**src/rtl/dmem_arbiter.sv**
```systemverilog
// Two-port round-robin arbiter/sequencer in front of a single-port data memory.
// After reset it optionally zero-fills the memory, then serves port 0 (LSU) and port 1 (debug/DMA).
module dmem_arbiter #(
    parameter int DATA_WIDTH = 32,
    parameter int ADDR_WIDTH = 10,
    parameter int INIT_CLEAR = 1
) (
    input  logic                  clk,
    input  logic                  rst_n,

    input  logic                  p0_req,
    input  logic                  p0_we,
    input  logic [ADDR_WIDTH-1:0] p0_addr,
    input  logic [DATA_WIDTH-1:0] p0_wdata,
    output logic                  p0_gnt,
    output logic                  p0_rvalid,
    output logic [DATA_WIDTH-1:0] p0_rdata,

    input  logic                  p1_req,
    input  logic                  p1_we,
    input  logic [ADDR_WIDTH-1:0] p1_addr,
    input  logic [DATA_WIDTH-1:0] p1_wdata,
    output logic                  p1_gnt,
    output logic                  p1_rvalid,
    output logic [DATA_WIDTH-1:0] p1_rdata,

    output logic [ADDR_WIDTH-1:0] mem_address,
    output logic                  mem_we,
    output logic [DATA_WIDTH-1:0] mem_dataIn,
    input  logic [DATA_WIDTH-1:0] mem_dataOut,

    output logic                  init_done
);

    localparam logic [0:0]            S_INIT   = 1'b0;
    localparam logic [0:0]            S_SERVE  = 1'b1;
    localparam logic [ADDR_WIDTH-1:0] CNT_LAST = '1;
    localparam logic [0:0]            S_RST    = (INIT_CLEAR != 0) ? S_INIT : S_SERVE;
    localparam logic                  DONE_RST = (INIT_CLEAR == 0);

    logic [0:0]            state_q, state_d;
    logic [ADDR_WIDTH-1:0] cnt_q, cnt_d;
    logic [ADDR_WIDTH-1:0] addr_q, addr_d;
    logic                  rr_q, rr_d;
    logic                  done_q, done_d;
    logic                  rv0_q, rv0_d, rv1_q, rv1_d;
    logic [DATA_WIDTH-1:0] rd0_q, rd0_d, rd1_q, rd1_d;

    logic                  g0, g1, we_c;
    logic [ADDR_WIDTH-1:0] addr_c;
    logic [DATA_WIDTH-1:0] din_c;

    always_comb begin
        g0      = 1'b0;
        g1      = 1'b0;
        we_c    = 1'b0;
        addr_c  = addr_q;
        din_c   = '0;
        state_d = state_q;
        cnt_d   = cnt_q;
        addr_d  = addr_q;
        rr_d    = rr_q;
        done_d  = done_q;
        rv0_d   = 1'b0;
        rv1_d   = 1'b0;
        rd0_d   = rd0_q;
        rd1_d   = rd1_q;

        if (state_q == S_INIT) begin
            we_c   = 1'b1;
            addr_c = cnt_q;
            cnt_d  = cnt_q + 1'b1;
            addr_d = cnt_q;
            if (cnt_q == CNT_LAST) begin
                state_d = S_SERVE;
                done_d  = 1'b1;
            end
        end else begin
            // rr_q names the port that wins a tie; it flips to the loser on every grant.
            g0 = p0_req & (~p1_req | ~rr_q);
            g1 = p1_req & (~p0_req |  rr_q);
            if (g0) begin
                we_c   = p0_we;
                addr_c = p0_addr;
                din_c  = p0_wdata;
                addr_d = p0_addr;
                rr_d   = 1'b1;
                if (!p0_we) begin
                    rv0_d = 1'b1;
                    rd0_d = mem_dataOut;
                end
            end else if (g1) begin
                we_c   = p1_we;
                addr_c = p1_addr;
                din_c  = p1_wdata;
                addr_d = p1_addr;
                rr_d   = 1'b0;
                if (!p1_we) begin
                    rv1_d = 1'b1;
                    rd1_d = mem_dataOut;
                end
            end
        end
    end

    always_ff @(posedge clk or negedge rst_n) begin
        if (!rst_n) begin
            state_q <= S_RST;
            cnt_q   <= '0;
            addr_q  <= '0;
            rr_q    <= 1'b0;
            done_q  <= DONE_RST;
            rv0_q   <= 1'b0;
            rv1_q   <= 1'b0;
            rd0_q   <= '0;
            rd1_q   <= '0;
        end else begin
            state_q <= state_d;
            cnt_q   <= cnt_d;
            addr_q  <= addr_d;
            rr_q    <= rr_d;
            done_q  <= done_d;
            rv0_q   <= rv0_d;
            rv1_q   <= rv1_d;
            rd0_q   <= rd0_d;
            rd1_q   <= rd1_d;
        end
    end

    // Combinational outputs are forced quiet while reset is held.
    assign p0_gnt      = g0 & rst_n;
    assign p1_gnt      = g1 & rst_n;
    assign mem_we      = we_c & rst_n;
    assign mem_address = rst_n ? addr_c : '0;
    assign mem_dataIn  = rst_n ? din_c : '0;

    assign p0_rvalid = rv0_q;
    assign p0_rdata  = rd0_q;
    assign p1_rvalid = rv1_q;
    assign p1_rdata  = rd1_q;
    assign init_done = done_q;

endmodule
```
**config.mk**
```make
export PLATFORM = ihp-sg13g2
export DESIGN_NAME = dmem_arbiter
export DESIGN_NICKNAME = d
export VERILOG_FILES = /design/src/rtl/dmem_arbiter.sv
export SDC_FILE = /design/constraint.sdc
export NUM_CORES = 1
export LEC_CHECK = 0
export BUFFER_PORTS_ARGS = -buffer_cell sg13g2_buf_2
export CORE_MARGIN = 22
export CORE_UTILIZATION = 43
export CTS_BUF_LIST = sg13g2_buf_4 sg13g2_buf_8
export DETAILED_ROUTE_END_ITERATION = 16
export GPL_TIMING_DRIVEN = 0
export PLACE_DENSITY = 0.85
export SYNTH_ARGS = -nofsm -noshare
export SYNTH_HDL_FRONTEND = slang
export SYNTH_SLANG_ARGS = --single-unit
export TNS_END_PERCENT = 1
```
**constraint.sdc**
```tcl
create_clock -name clk -period 1.06 [get_ports clk]
set_clock_uncertainty 0.05 [all_clocks]
set_input_delay 0 -clock clk [delete_from_list [all_inputs] [get_ports clk]]
set_output_delay 0 -clock clk [all_outputs]
set_load 0.02 [all_outputs]
```
==> flow_summary.yaml, run 1 <==
outcome:
  status: "finished with violations"
  violations: "fanout limit, setup timing"
floorplanning:
  initial_utilization_pct: 44.4
  die_w_um: 176
  die_y_um: 176
  dieArea_um2: 31000
  n_tap_cell: 0
  fp-row-count: 34
  pin_count: 234
  core-area_um2: 16900
clock_tree:
  clk_latency_ns: 0.33
  cts_buffer_depth: 2
  cts_tree: "built"
  cts_root_buffer: "buf_4"
  htreeDepth: 4
  clock_sinks: 89
  numCtsBuffers: 17
  clk_pin_slew_ns: 0.04
sta:
  post-route-period-util_pct: 131
  setup_slack_ns: -0.328
  setup_viol_count_final: 102
  slew_headroom_pct: 88.4
  rsz0062_at_grt: "true"
  worst_slew_pin_slew_ns: 0.291
  max_freq_mhz: 721
  hold_ws_ns: 0.0109
  finalHoldViolations: 0
  drv_fanout: 1
  maxSlewViolCount: 0
  post-route-min-period_ns: 1.39
worst_hold_path:
  min_to: "addr_q[0]$_DFF_PN0_"
  hold_start: "p0_req"
  hold_depth: 4
  hp-class: "primary input to flop"
setup_path:
  critPathLaunchType: "flop"
  timing.rr.end: "p1_rdata[19]$_DFFE_PN0P_"
  critPathMaxFanout: 8
  critPathRequiredTime_ns: 1.01
  reg2reg_from: "state_q$_DFF_PN0_"
  crit_path_end_kind: "output port"
  critPathKind: "flop to output port"
  reg2regPathDepth: 9
  reg2reg_slack_ns: -0.12
  arrival_ns: 1.34
logic_synthesis:
  synth.most_common_cell: "dfrbpq_1"
  syn-instance-count: 342
  yosysTopAreaCellShare_pct: 58.2
  synth.area.top_cells: "dfrbpq_1 58%, mux2_1 18%, a22oi_1 6.1%"
  synth_common_cells: "89 x dfrbpq_1, 73 x mux2_1, 45 x inv_1"
  synth.avg_cell_area_um2: 21.9
  synth.distinct_cells: 23
  yosysTopAreaCell: "dfrbpq_1"
  ys_ff_latch: 89
  ys_warn_count: 1
  synth_ff_type: "dfrbpq_1"
  syn-num-nets: 464
  syn-cell-area_um2: 7500
  ys_seq_area_share_pct: 58.2
placed_design:
  gp_congestion: 0.677
  hpwl_um: 18400
  place_inst: 610
  pre_cts_ws_ns: -0.633
  port_buffers: 233
  place_area_um2: 9860
power:
  power.static_leakage_nw: 440
  switchingPower_mw: 1.09
  ir_drop_mv: 7.88
  p_int_mw: 5.95
  switching_share_pct: 15.5
  power_frac_seq_pct: 64.1
  power_per_cell_area_nw_per_um2: 585
  p_comb_share_pct: 6.7
  clkPwrFrac_pct: 29.3
routing:
  drt-wirelength-per-cell_um: 35.9
  drt-initial-drc-count: 297
  drtPass1Iterations: 4
  antenna_left: 0
  vias: 4424
  drc: 0
  vias_per_cell: 6.15
  drt-total-wl_um: 25800
global_route:
  grt_pass1_wl_um: 36700
  grt_overflow: 0
  grt_pass1_vias: 4406
  grt_max_degree: 17
  grt_util_all_layers_pct: 11.0
  antenna_found_initial: 0
cells_and_area:
  diodes: 0
  finalInstanceArea_um2: 12000
  area_delta_synth_final_pct: 60.4
  instances_no_fill: 719
  drive_gt1_share_pct: 43.0
  finalNetCount: 836
  fillers: 666
job:
  drv_cap: 0
==> kinds of logic after synthesis <==
| family | count (synthesis) | synth area share (%) |
|---|---|---|
| AO/OA/AOI/OAI | 66 | 10.3 |
| XOR/XNOR | 10 | 1.94 |
| buffers and inverters | 65 | 6.80 |
| flip-flops | 89 | 58.2 |
| multiplexers | 73 | 17.7 |
| AND/OR/NAND/NOR | 39 | 5.13 |
==> worst max-delay path by stage <==
stage | startpoint | end | slack [ns]
2_1_floorplan | state_q$_DFF_PN0_ | p0_rdata[10]$_DFFE_PN0P_ | 0.008
3_3_place_gp | rst_n | mem_dataIn[30] | -0.91
3_5_place_dp | state_q$_DFF_PN0_ | addr_q[8]$_DFF_PN0_ | -0.63
4_1_cts | state_q$_DFF_PN0_ | mem_dataIn[30] | -0.33
5_1_grt | state_q$_DFF_PN0_ | mem_dataIn[30] | -0.38
6_report | rr_q$_DFFE_PN0P_ | mem_dataIn[23] | -0.33
==> sequential cells by signal (all words and copies together) (netlist names) <==
signal / cells
p0_rdata: 32
p1_rdata: 32
addr_q: 10
cnt_q: 10
init_done: 1
p0_rvalid: 1
p1_rvalid: 1
rr_q: 1
state_q: 1
==> metrics by stage <==
stage	power [mW]	util [%]	setup TNS [ns]
2_1_floorplan	4.62	-	0
3_3_place_gp	4.83	56.9	-67.69
3_5_place_dp	4.86	58.4	-51.06
4_1_cts	7.02	69.7	-14.26
5_1_grt	7.20	71.2	-21.24
6_report	7.04	71.2	-15.52
==> power groups by stage <==
stage	Combinational [mW]	Clock [mW]	Sequential, mW
after global routing	0.494	2.21	4.50
after floorplan	0.0557	0	4.56
after CTS	0.452	2.06	4.51
after global placement	0.269	0	4.56
final	0.469	2.06	4.51
after detailed placement	0.304	0	4.56
==> layer usage <==
metal,global-route usage [%],up-vias,wire length [um]
Metal5,0,-,0
Metal4,0.501,0,1440
Metal3,17.2,231,11800
Metal2,27.4,2148,12600
Metal1,-,2045,-
==> layout by cell type, fill, tap and decap left out <==
master / netlist / routed
a21oi_1: 1 / 1
a221oi_1: 18 / 18
a22oi_1: 42 / 42
and2_1: 2 / 1
and2_2: 0 / 1
buf_1: 10 / 38
buf_16: 0 / 6
buf_2: 3 / 243
buf_4: 0 / 3
buf_8: 7 / 41
dfrbpq_1: 89 / 87
dfrbpq_2: 0 / 2
dlygate4sd2_1: 0 / 1
dlygate4sd3_1: 0 / 58
inv_1: 45 / 50
inv_2: 0 / 2
mux2_1: 73 / 73
nand2_1: 5 / 5
nand2_2: 2 / 2
nand2b_1: 13 / 12
nand2b_2: 0 / 1
nand3_1: 4 / 4
nand4_1: 1 / 1
nor2_1: 1 / 1
nor2b_1: 3 / 2
nor2b_2: 1 / 2
nor3_2: 4 / 6
o21ai_1: 5 / 5
or3_1: 1 / 1
xnor2_1: 10 / 10
==> cell type report <==
class	count	area [um2]	area share, %
plain buffers	18	258	2.14
clock buffers	17	392	3.26
clock inverters	7	38.1	0.317
inverters	45	249	2.07
multi-input cells	188	2650	22.1
flip-flops and latches	89	4360	36.3
repair buffers	355	4080	33.9
==> critical path: stages, from the launching register on <==
cell and delay [ns]:
dfrbpq_2 0.20, nor2b_2 0.05, buf_1 0.08, nor3_2 0.18, buf_2 0.14, buf_8 0.08
a22oi_1 0.09, inv_1 0.07, buf_2 0.11
==> what timing repair did <==
action,4_1_cts,5_1_grt
hold endpoints to repair,80,0
setup endpoints to repair,127,118
pin swaps,17,15
setup buffers,20,7
resized for setup,66,24
hold buffers,59,0
Power figures use the tool's default switching activity.
==> run 2: changes to the inputs <==
CORE_UTILIZATION = 48   (was 43)
PLACE_DENSITY = 0.89   (was 0.85)
clock period = 1.4 ns   (was 1.06 ns; I/O delays follow)
==> flow_summary.yaml, run 2 (synthesis results as in run 1) <==
outcome:
  status: "finished with violations"
  violations: "fanout limit, setup timing"
sta:
  finalHoldViolations: 0
  hold_ws_ns: 0.0653
  max_freq_mhz: 702
  post-route-period-util_pct: 102
  post-route-min-period_ns: 1.43
  setup_slack_ns: -0.0252
  slew_headroom_pct: 89.3
  maxSlewViolCount: 0
  rsz0062_at_grt: "true"
  setup_viol_count_final: 2
  worst_slew_pin_slew_ns: 0.268
  drv_fanout: 1
  final.setup.tns_ns: -0.0267
clock_tree:
  htreeDepth: 4
  clk_pin_slew_ns: 0.04
  cts_root_buffer: "buf_4"
  cts_buffer_depth: 2
  clk_latency_ns: 0.33
  clock_sinks: 89
  cts_tree: "built"
  numCtsBuffers: 17
floorplanning:
  die_w_um: 169
  n_tap_cell: 0
  pin_count: 234
  die_y_um: 169
  initial_utilization_pct: 49.7
  core-area_um2: 15100
  fp-row-count: 32
  dieArea_um2: 28600
routing:
  drc: 0
  vias_per_cell: 5.99
  drt-wirelength-per-cell_um: 35.3
  drt-initial-drc-count: 286
  drt-total-wl_um: 25600
  antenna_left: 0
  vias: 4349
  drtPass1Iterations: 5
setup_path:
  arrival_ns: 1.58
  critPathLaunchType: "flop"
  critPathRequiredTime_ns: 1.56
  critPathMaxFanout: 8
  reg2regPathDepth: 12
  crit_path_end_kind: "flop"
  critPathKind: "flop to flop"
placed_design:
  place_area_um2: 9860
  port_buffers: 233
  gp_congestion: 0.669
  hpwl_um: 17600
power:
  power_per_cell_area_nw_per_um2: 448
  power_mw: 5.32
  power.static_leakage_nw: 334
  ir_drop_mv: 9.11
global_route:
  grt_util_all_layers_pct: 11.7
  grt_overflow: 0
  grt_max_degree: 17
  antenna_found_initial: 0
  grt_pass1_vias: 4478
  grt_pass1_wl_um: 36400
job:
  drv_cap: 0
cells_and_area:
  drive_gt1_share_pct: 41.6
  finalInstanceArea_um2: 11900
  area_delta_synth_final_pct: 58.3
  diodes: 0
  final_cell_mix: "247 x buf_2, 87 x dfrbpq_1, 73 x mux2_1"
  finalNetCount: 843
  final_common_cell: "buf_2"
worst_hold_path:
  hp-class: "primary input to async pin"
run 2: cell count changes in the layout (fill, tap and decap cells not counted), moves of 2 or more:
cell	previous run	this run
nor3_1	0	2
dlygate4sd2_1	1	3
buf_1	38	43
dlygate4sd3_1	58	60
buf_2	243	247
buf_16	6	1
buf_8	41	38
nor3_2	6	4
buf_4	3	5
run 2: final timing paths:
kind                                            from  slack [ns]                  endpoint
worst min-delay path                           rst_n        0.07      cnt_q[9]$_DFFE_PN0N_
min in group clk                              p0_req        0.12       addr_q[9]$_DFF_PN0_
worst max-delay path                rr_q$_DFFE_PN0P_       -0.03       addr_q[2]$_DFF_PN0_
worst min register to register  cnt_q[8]$_DFFE_PN0N_        0.23      cnt_q[8]$_DFFE_PN0N_
worst max register to register      rr_q$_DFFE_PN0P_       -0.03       addr_q[2]$_DFF_PN0_
max in group asynchronous                      rst_n        0.62  p0_rdata[18]$_DFFE_PN0P_
run 2: timing repair:
action                                 4_1_cts  5_1_grt
resized for setup                           35       26
pin swaps                                    9       10
setup endpoints to repair                  101       81
setup buffers                               24        4
hold buffers                                63        0
endpoints found under the hold margin       76        0
run 2: layer usage:
metal   wire [um]  up-vias  track usage (%)
Metal5         56        -                0
Metal4       1480        4            0.952
Metal3      11400      212             18.0
Metal2      12700     2075             29.2
Metal1          -     2058                -
run 2: critical path: stages (launching register included):
cell	delay, ns
dfrbpq_2	0.21
nor2b_2	0.08
nor2b_1	0.04
buf_2	0.10
buf_8	0.09
a221oi_1	0.17
buf_1	0.12
buf_1	0.08
buf_1	0.07
buf_1	0.07
buf_1	0.08
buf_1	0.08
a22oi_1	0.06
run 2: power breakdown:
group	switching (mW)	internal [mW]
Combinational	0.138	0.205
Sequential	0	3.41
Clock	0.684	0.877
run 2: final cells by class:
| class | instances | area (um2) |
|---|---|---|
| sequential | 89 | 4360 |
| timing repair buffer | 360 | 3900 |
| fill | 519 | 3230 |
| multi-input combinational | 188 | 2630 |
| clock buffer | 17 | 392 |
| buffer | 20 | 294 |
| inverter | 45 | 247 |
| clock inverter | 7 | 38.1 |
run 2: metrics by stage:
stage | instances | util (%) | worst slack (ns)
2_1_floorplan | 342 | - | 0.348
3_3_place_gp | 575 | 63.7 | -0.574
3_5_place_dp | 610 | 65.3 | -0.284
4_1_cts | 721 | 77.4 | -0.0129
5_1_grt | 726 | 78.6 | -0.0951
6_report | 726 | 78.6 | -0.0252
==> run 3: changes to the inputs <==
BUFFER_PORTS_ARGS = -buffer_cell sg13g2_buf_4   (was -buffer_cell sg13g2_buf_2)
==> flow_summary.yaml, run 3 (synthesis results as in run 1) <==
outcome:
  status: "finished with violations"
  violations: "fanout limit"
routing:
  vias_per_cell: 6.13
  drt-total-wl_um: 27600
  wl_metal3_um: 12600
  drt-initial-drc-count: 364
  dr_wl_metal4_um: 1490
  antenna_left: 0
  drc: 0
  drtPass1Iterations: 4
  drt-wirelength-per-cell_um: 38.2
  vias: 4429
  routedLengthmetal2_um: 13500
placed_design:
  gp_congestion: 0.657
  place_area_um2: 11100
  place_inst: 612
  hpwl_um: 18700
  port_buffers: 233
setup_path:
  critPathSlowestCell: "dlygate4sd3_1"
  max_stage_delay_ns: 0.45
  reg2reg_from: "rr_q$_DFFE_PN0P_"
  critPathMaxFanout: 4
  reg2reg_slack_ns: 0.006
  timing.rr.end: "addr_q[9]$_DFF_PN0_"
  critPathLaunchType: "flop"
  reg2regPathDepth: 7
  critPathRequiredTime_ns: 1.55
  arrival_ns: 1.55
  critPathTopFamily: "buffers and inverters"
  crit_buf_inv: 3
  critPathKind: "flop to flop"
  crit_path_end_kind: "flop"
  crit_chain: "nor2b_2 > nor2b_1 > buf_2 > buf_1 > a221oi_1 > dlygate4sd3_1 > a22oi_1"
power:
  power_mw: 5.44
  power.static_leakage_nw: 306
  power_per_cell_area_nw_per_um2: 415
  ir_drop_mv: 13.5
global_route:
  antenna_found_initial: 0
  grt_pass1_wl_um: 38900
  grt_pass1_vias: 4627
  grt_overflow: 0
  grt_max_degree: 17
  grt_util_all_layers_pct: 12.6
sta:
  rsz0062_at_grt: "true"
  post-route-min-period_ns: 1.39
  setup_viol_count_final: 0
  final.setup.tns_ns: 0
  slew_headroom_pct: 87.8
  maxSlewViolCount: 0
  drv_fanout: 1
  max_freq_mhz: 717
  finalHoldViolations: 0
  worst_slew_pin_slew_ns: 0.305
  post-route-period-util_pct: 99.6
floorplanning:
  initial_utilization_pct: 49.7
  dieArea_um2: 28600
  die_w_um: 169
  fp-row-count: 32
  core-area_um2: 15100
  die_y_um: 169
  n_tap_cell: 0
  pin_count: 234
job:
  drv_cap: 0
cells_and_area:
  drive_gt1_share_pct: 41.6
  finalInstanceArea_um2: 13100
  final_cell_mix: "229 x buf_4, 87 x dfrbpq_1, 73 x mux2_1"
  finalNetCount: 840
  final_common_cell: "buf_4"
  instances_no_fill: 723
  fillers: 372
  diodes: 0
  seq_area_um2: 4360
  multi_input_area_um2: 2630
  area_delta_synth_final_pct: 74.9
clock_tree:
  cts_tree: "built"
  htreeDepth: 4
  cts_root_buffer: "buf_4"
  numCtsBuffers: 17
  clk_latency_ns: 0.33
  cts_buffer_depth: 2
  clk_pin_slew_ns: 0.04
  clock_sinks: 89
worst_hold_path:
  hp-class: "primary input to flop"
  hold_depth: 5
  hold_start: "p0_req"
  min_to: "addr_q[1]$_DFF_PN0_"
[run 3: changes by cell type in the layout (fill, tap and decap cells not counted), sizes merged]
cell	change
dlygate4sd3	+4
buf	-7
[run 3: area by class of cell]
| cell class | instances | area share, % |
|---|---|---|
| Buffer | 19 | 1.95 |
| Inverter | 45 | 1.90 |
| Sequential cell | 89 | 33.3 |
| Clock buffer | 17 | 2.99 |
| Timing Repair Buffer | 358 | 39.6 |
| Clock inverter | 7 | 0.291 |
| Multi-Input combinational cell | 188 | 20.0 |
[run 3: per-stage QoR]
step,hold WS (ns),utilization (%),worst slack [ns]
finish,0.0882,86.9,0.00571
global route,0.102,86.9,-0.0535
CTS,0.0329,86.0,-0.00226
detailed placement,0.149,73.8,-0.282
global placement,0.148,72.1,-0.112
floorplan,0.0455,-,0.348
[run 3: where the power goes]
part	switching (mW)	internal, mW
registers	0	3.41
logic	0.151	0.285
clock network	0.717	0.877
total	0.868	4.58
[run 3: layer usage]
metal,up-vias,share of wire (%),global-route usage [%]
Metal1,2062,-,-
Metal2,2177,49,30.6
Metal3,190,46,19.9
Metal4,0,5.4,1.19
Metal5,-,0,0
[run 3: how the worst max path moves through the flow]
stage / start / end / cells past startpoint
after global routing: rr_q$_DFFE_PN0P_ / mem_address[4] / 7
final: rr_q$_DFFE_PN0P_ / addr_q[9]$_DFF_PN0_ / 7
after global placement: rst_n / mem_dataIn[25] / 7
after CTS: state_q$_DFF_PN0_ / mem_dataIn[0] / 10
after floorplan: state_q$_DFF_PN0_ / p0_rdata[10]$_DFFE_PN0P_ / 5
after detailed placement: state_q$_DFF_PN0_ / p0_rdata[20]$_DFFE_PN0P_ / 7
[run 3: repair_timing]
| action | 4_1_cts | 5_1_grt |
|---|---|---|
| setup buffers | 18 | 5 |
| pin swaps | 10 | 14 |
| gates resized for setup | 38 | 27 |
| endpoints found under the setup margin | 107 | 88 |
| hold buffers | 67 | 0 |
| hold endpoints to repair | 78 | 0 |
[run 3: worst reg2reg max path, stage by stage (launching register included)]
cell           delay, ns
dfrbpq_2            0.20
nor2b_2             0.08
nor2b_1             0.05
buf_2               0.09
buf_1               0.08
a221oi_1            0.17
dlygate4sd3_1       0.45
a22oi_1             0.09
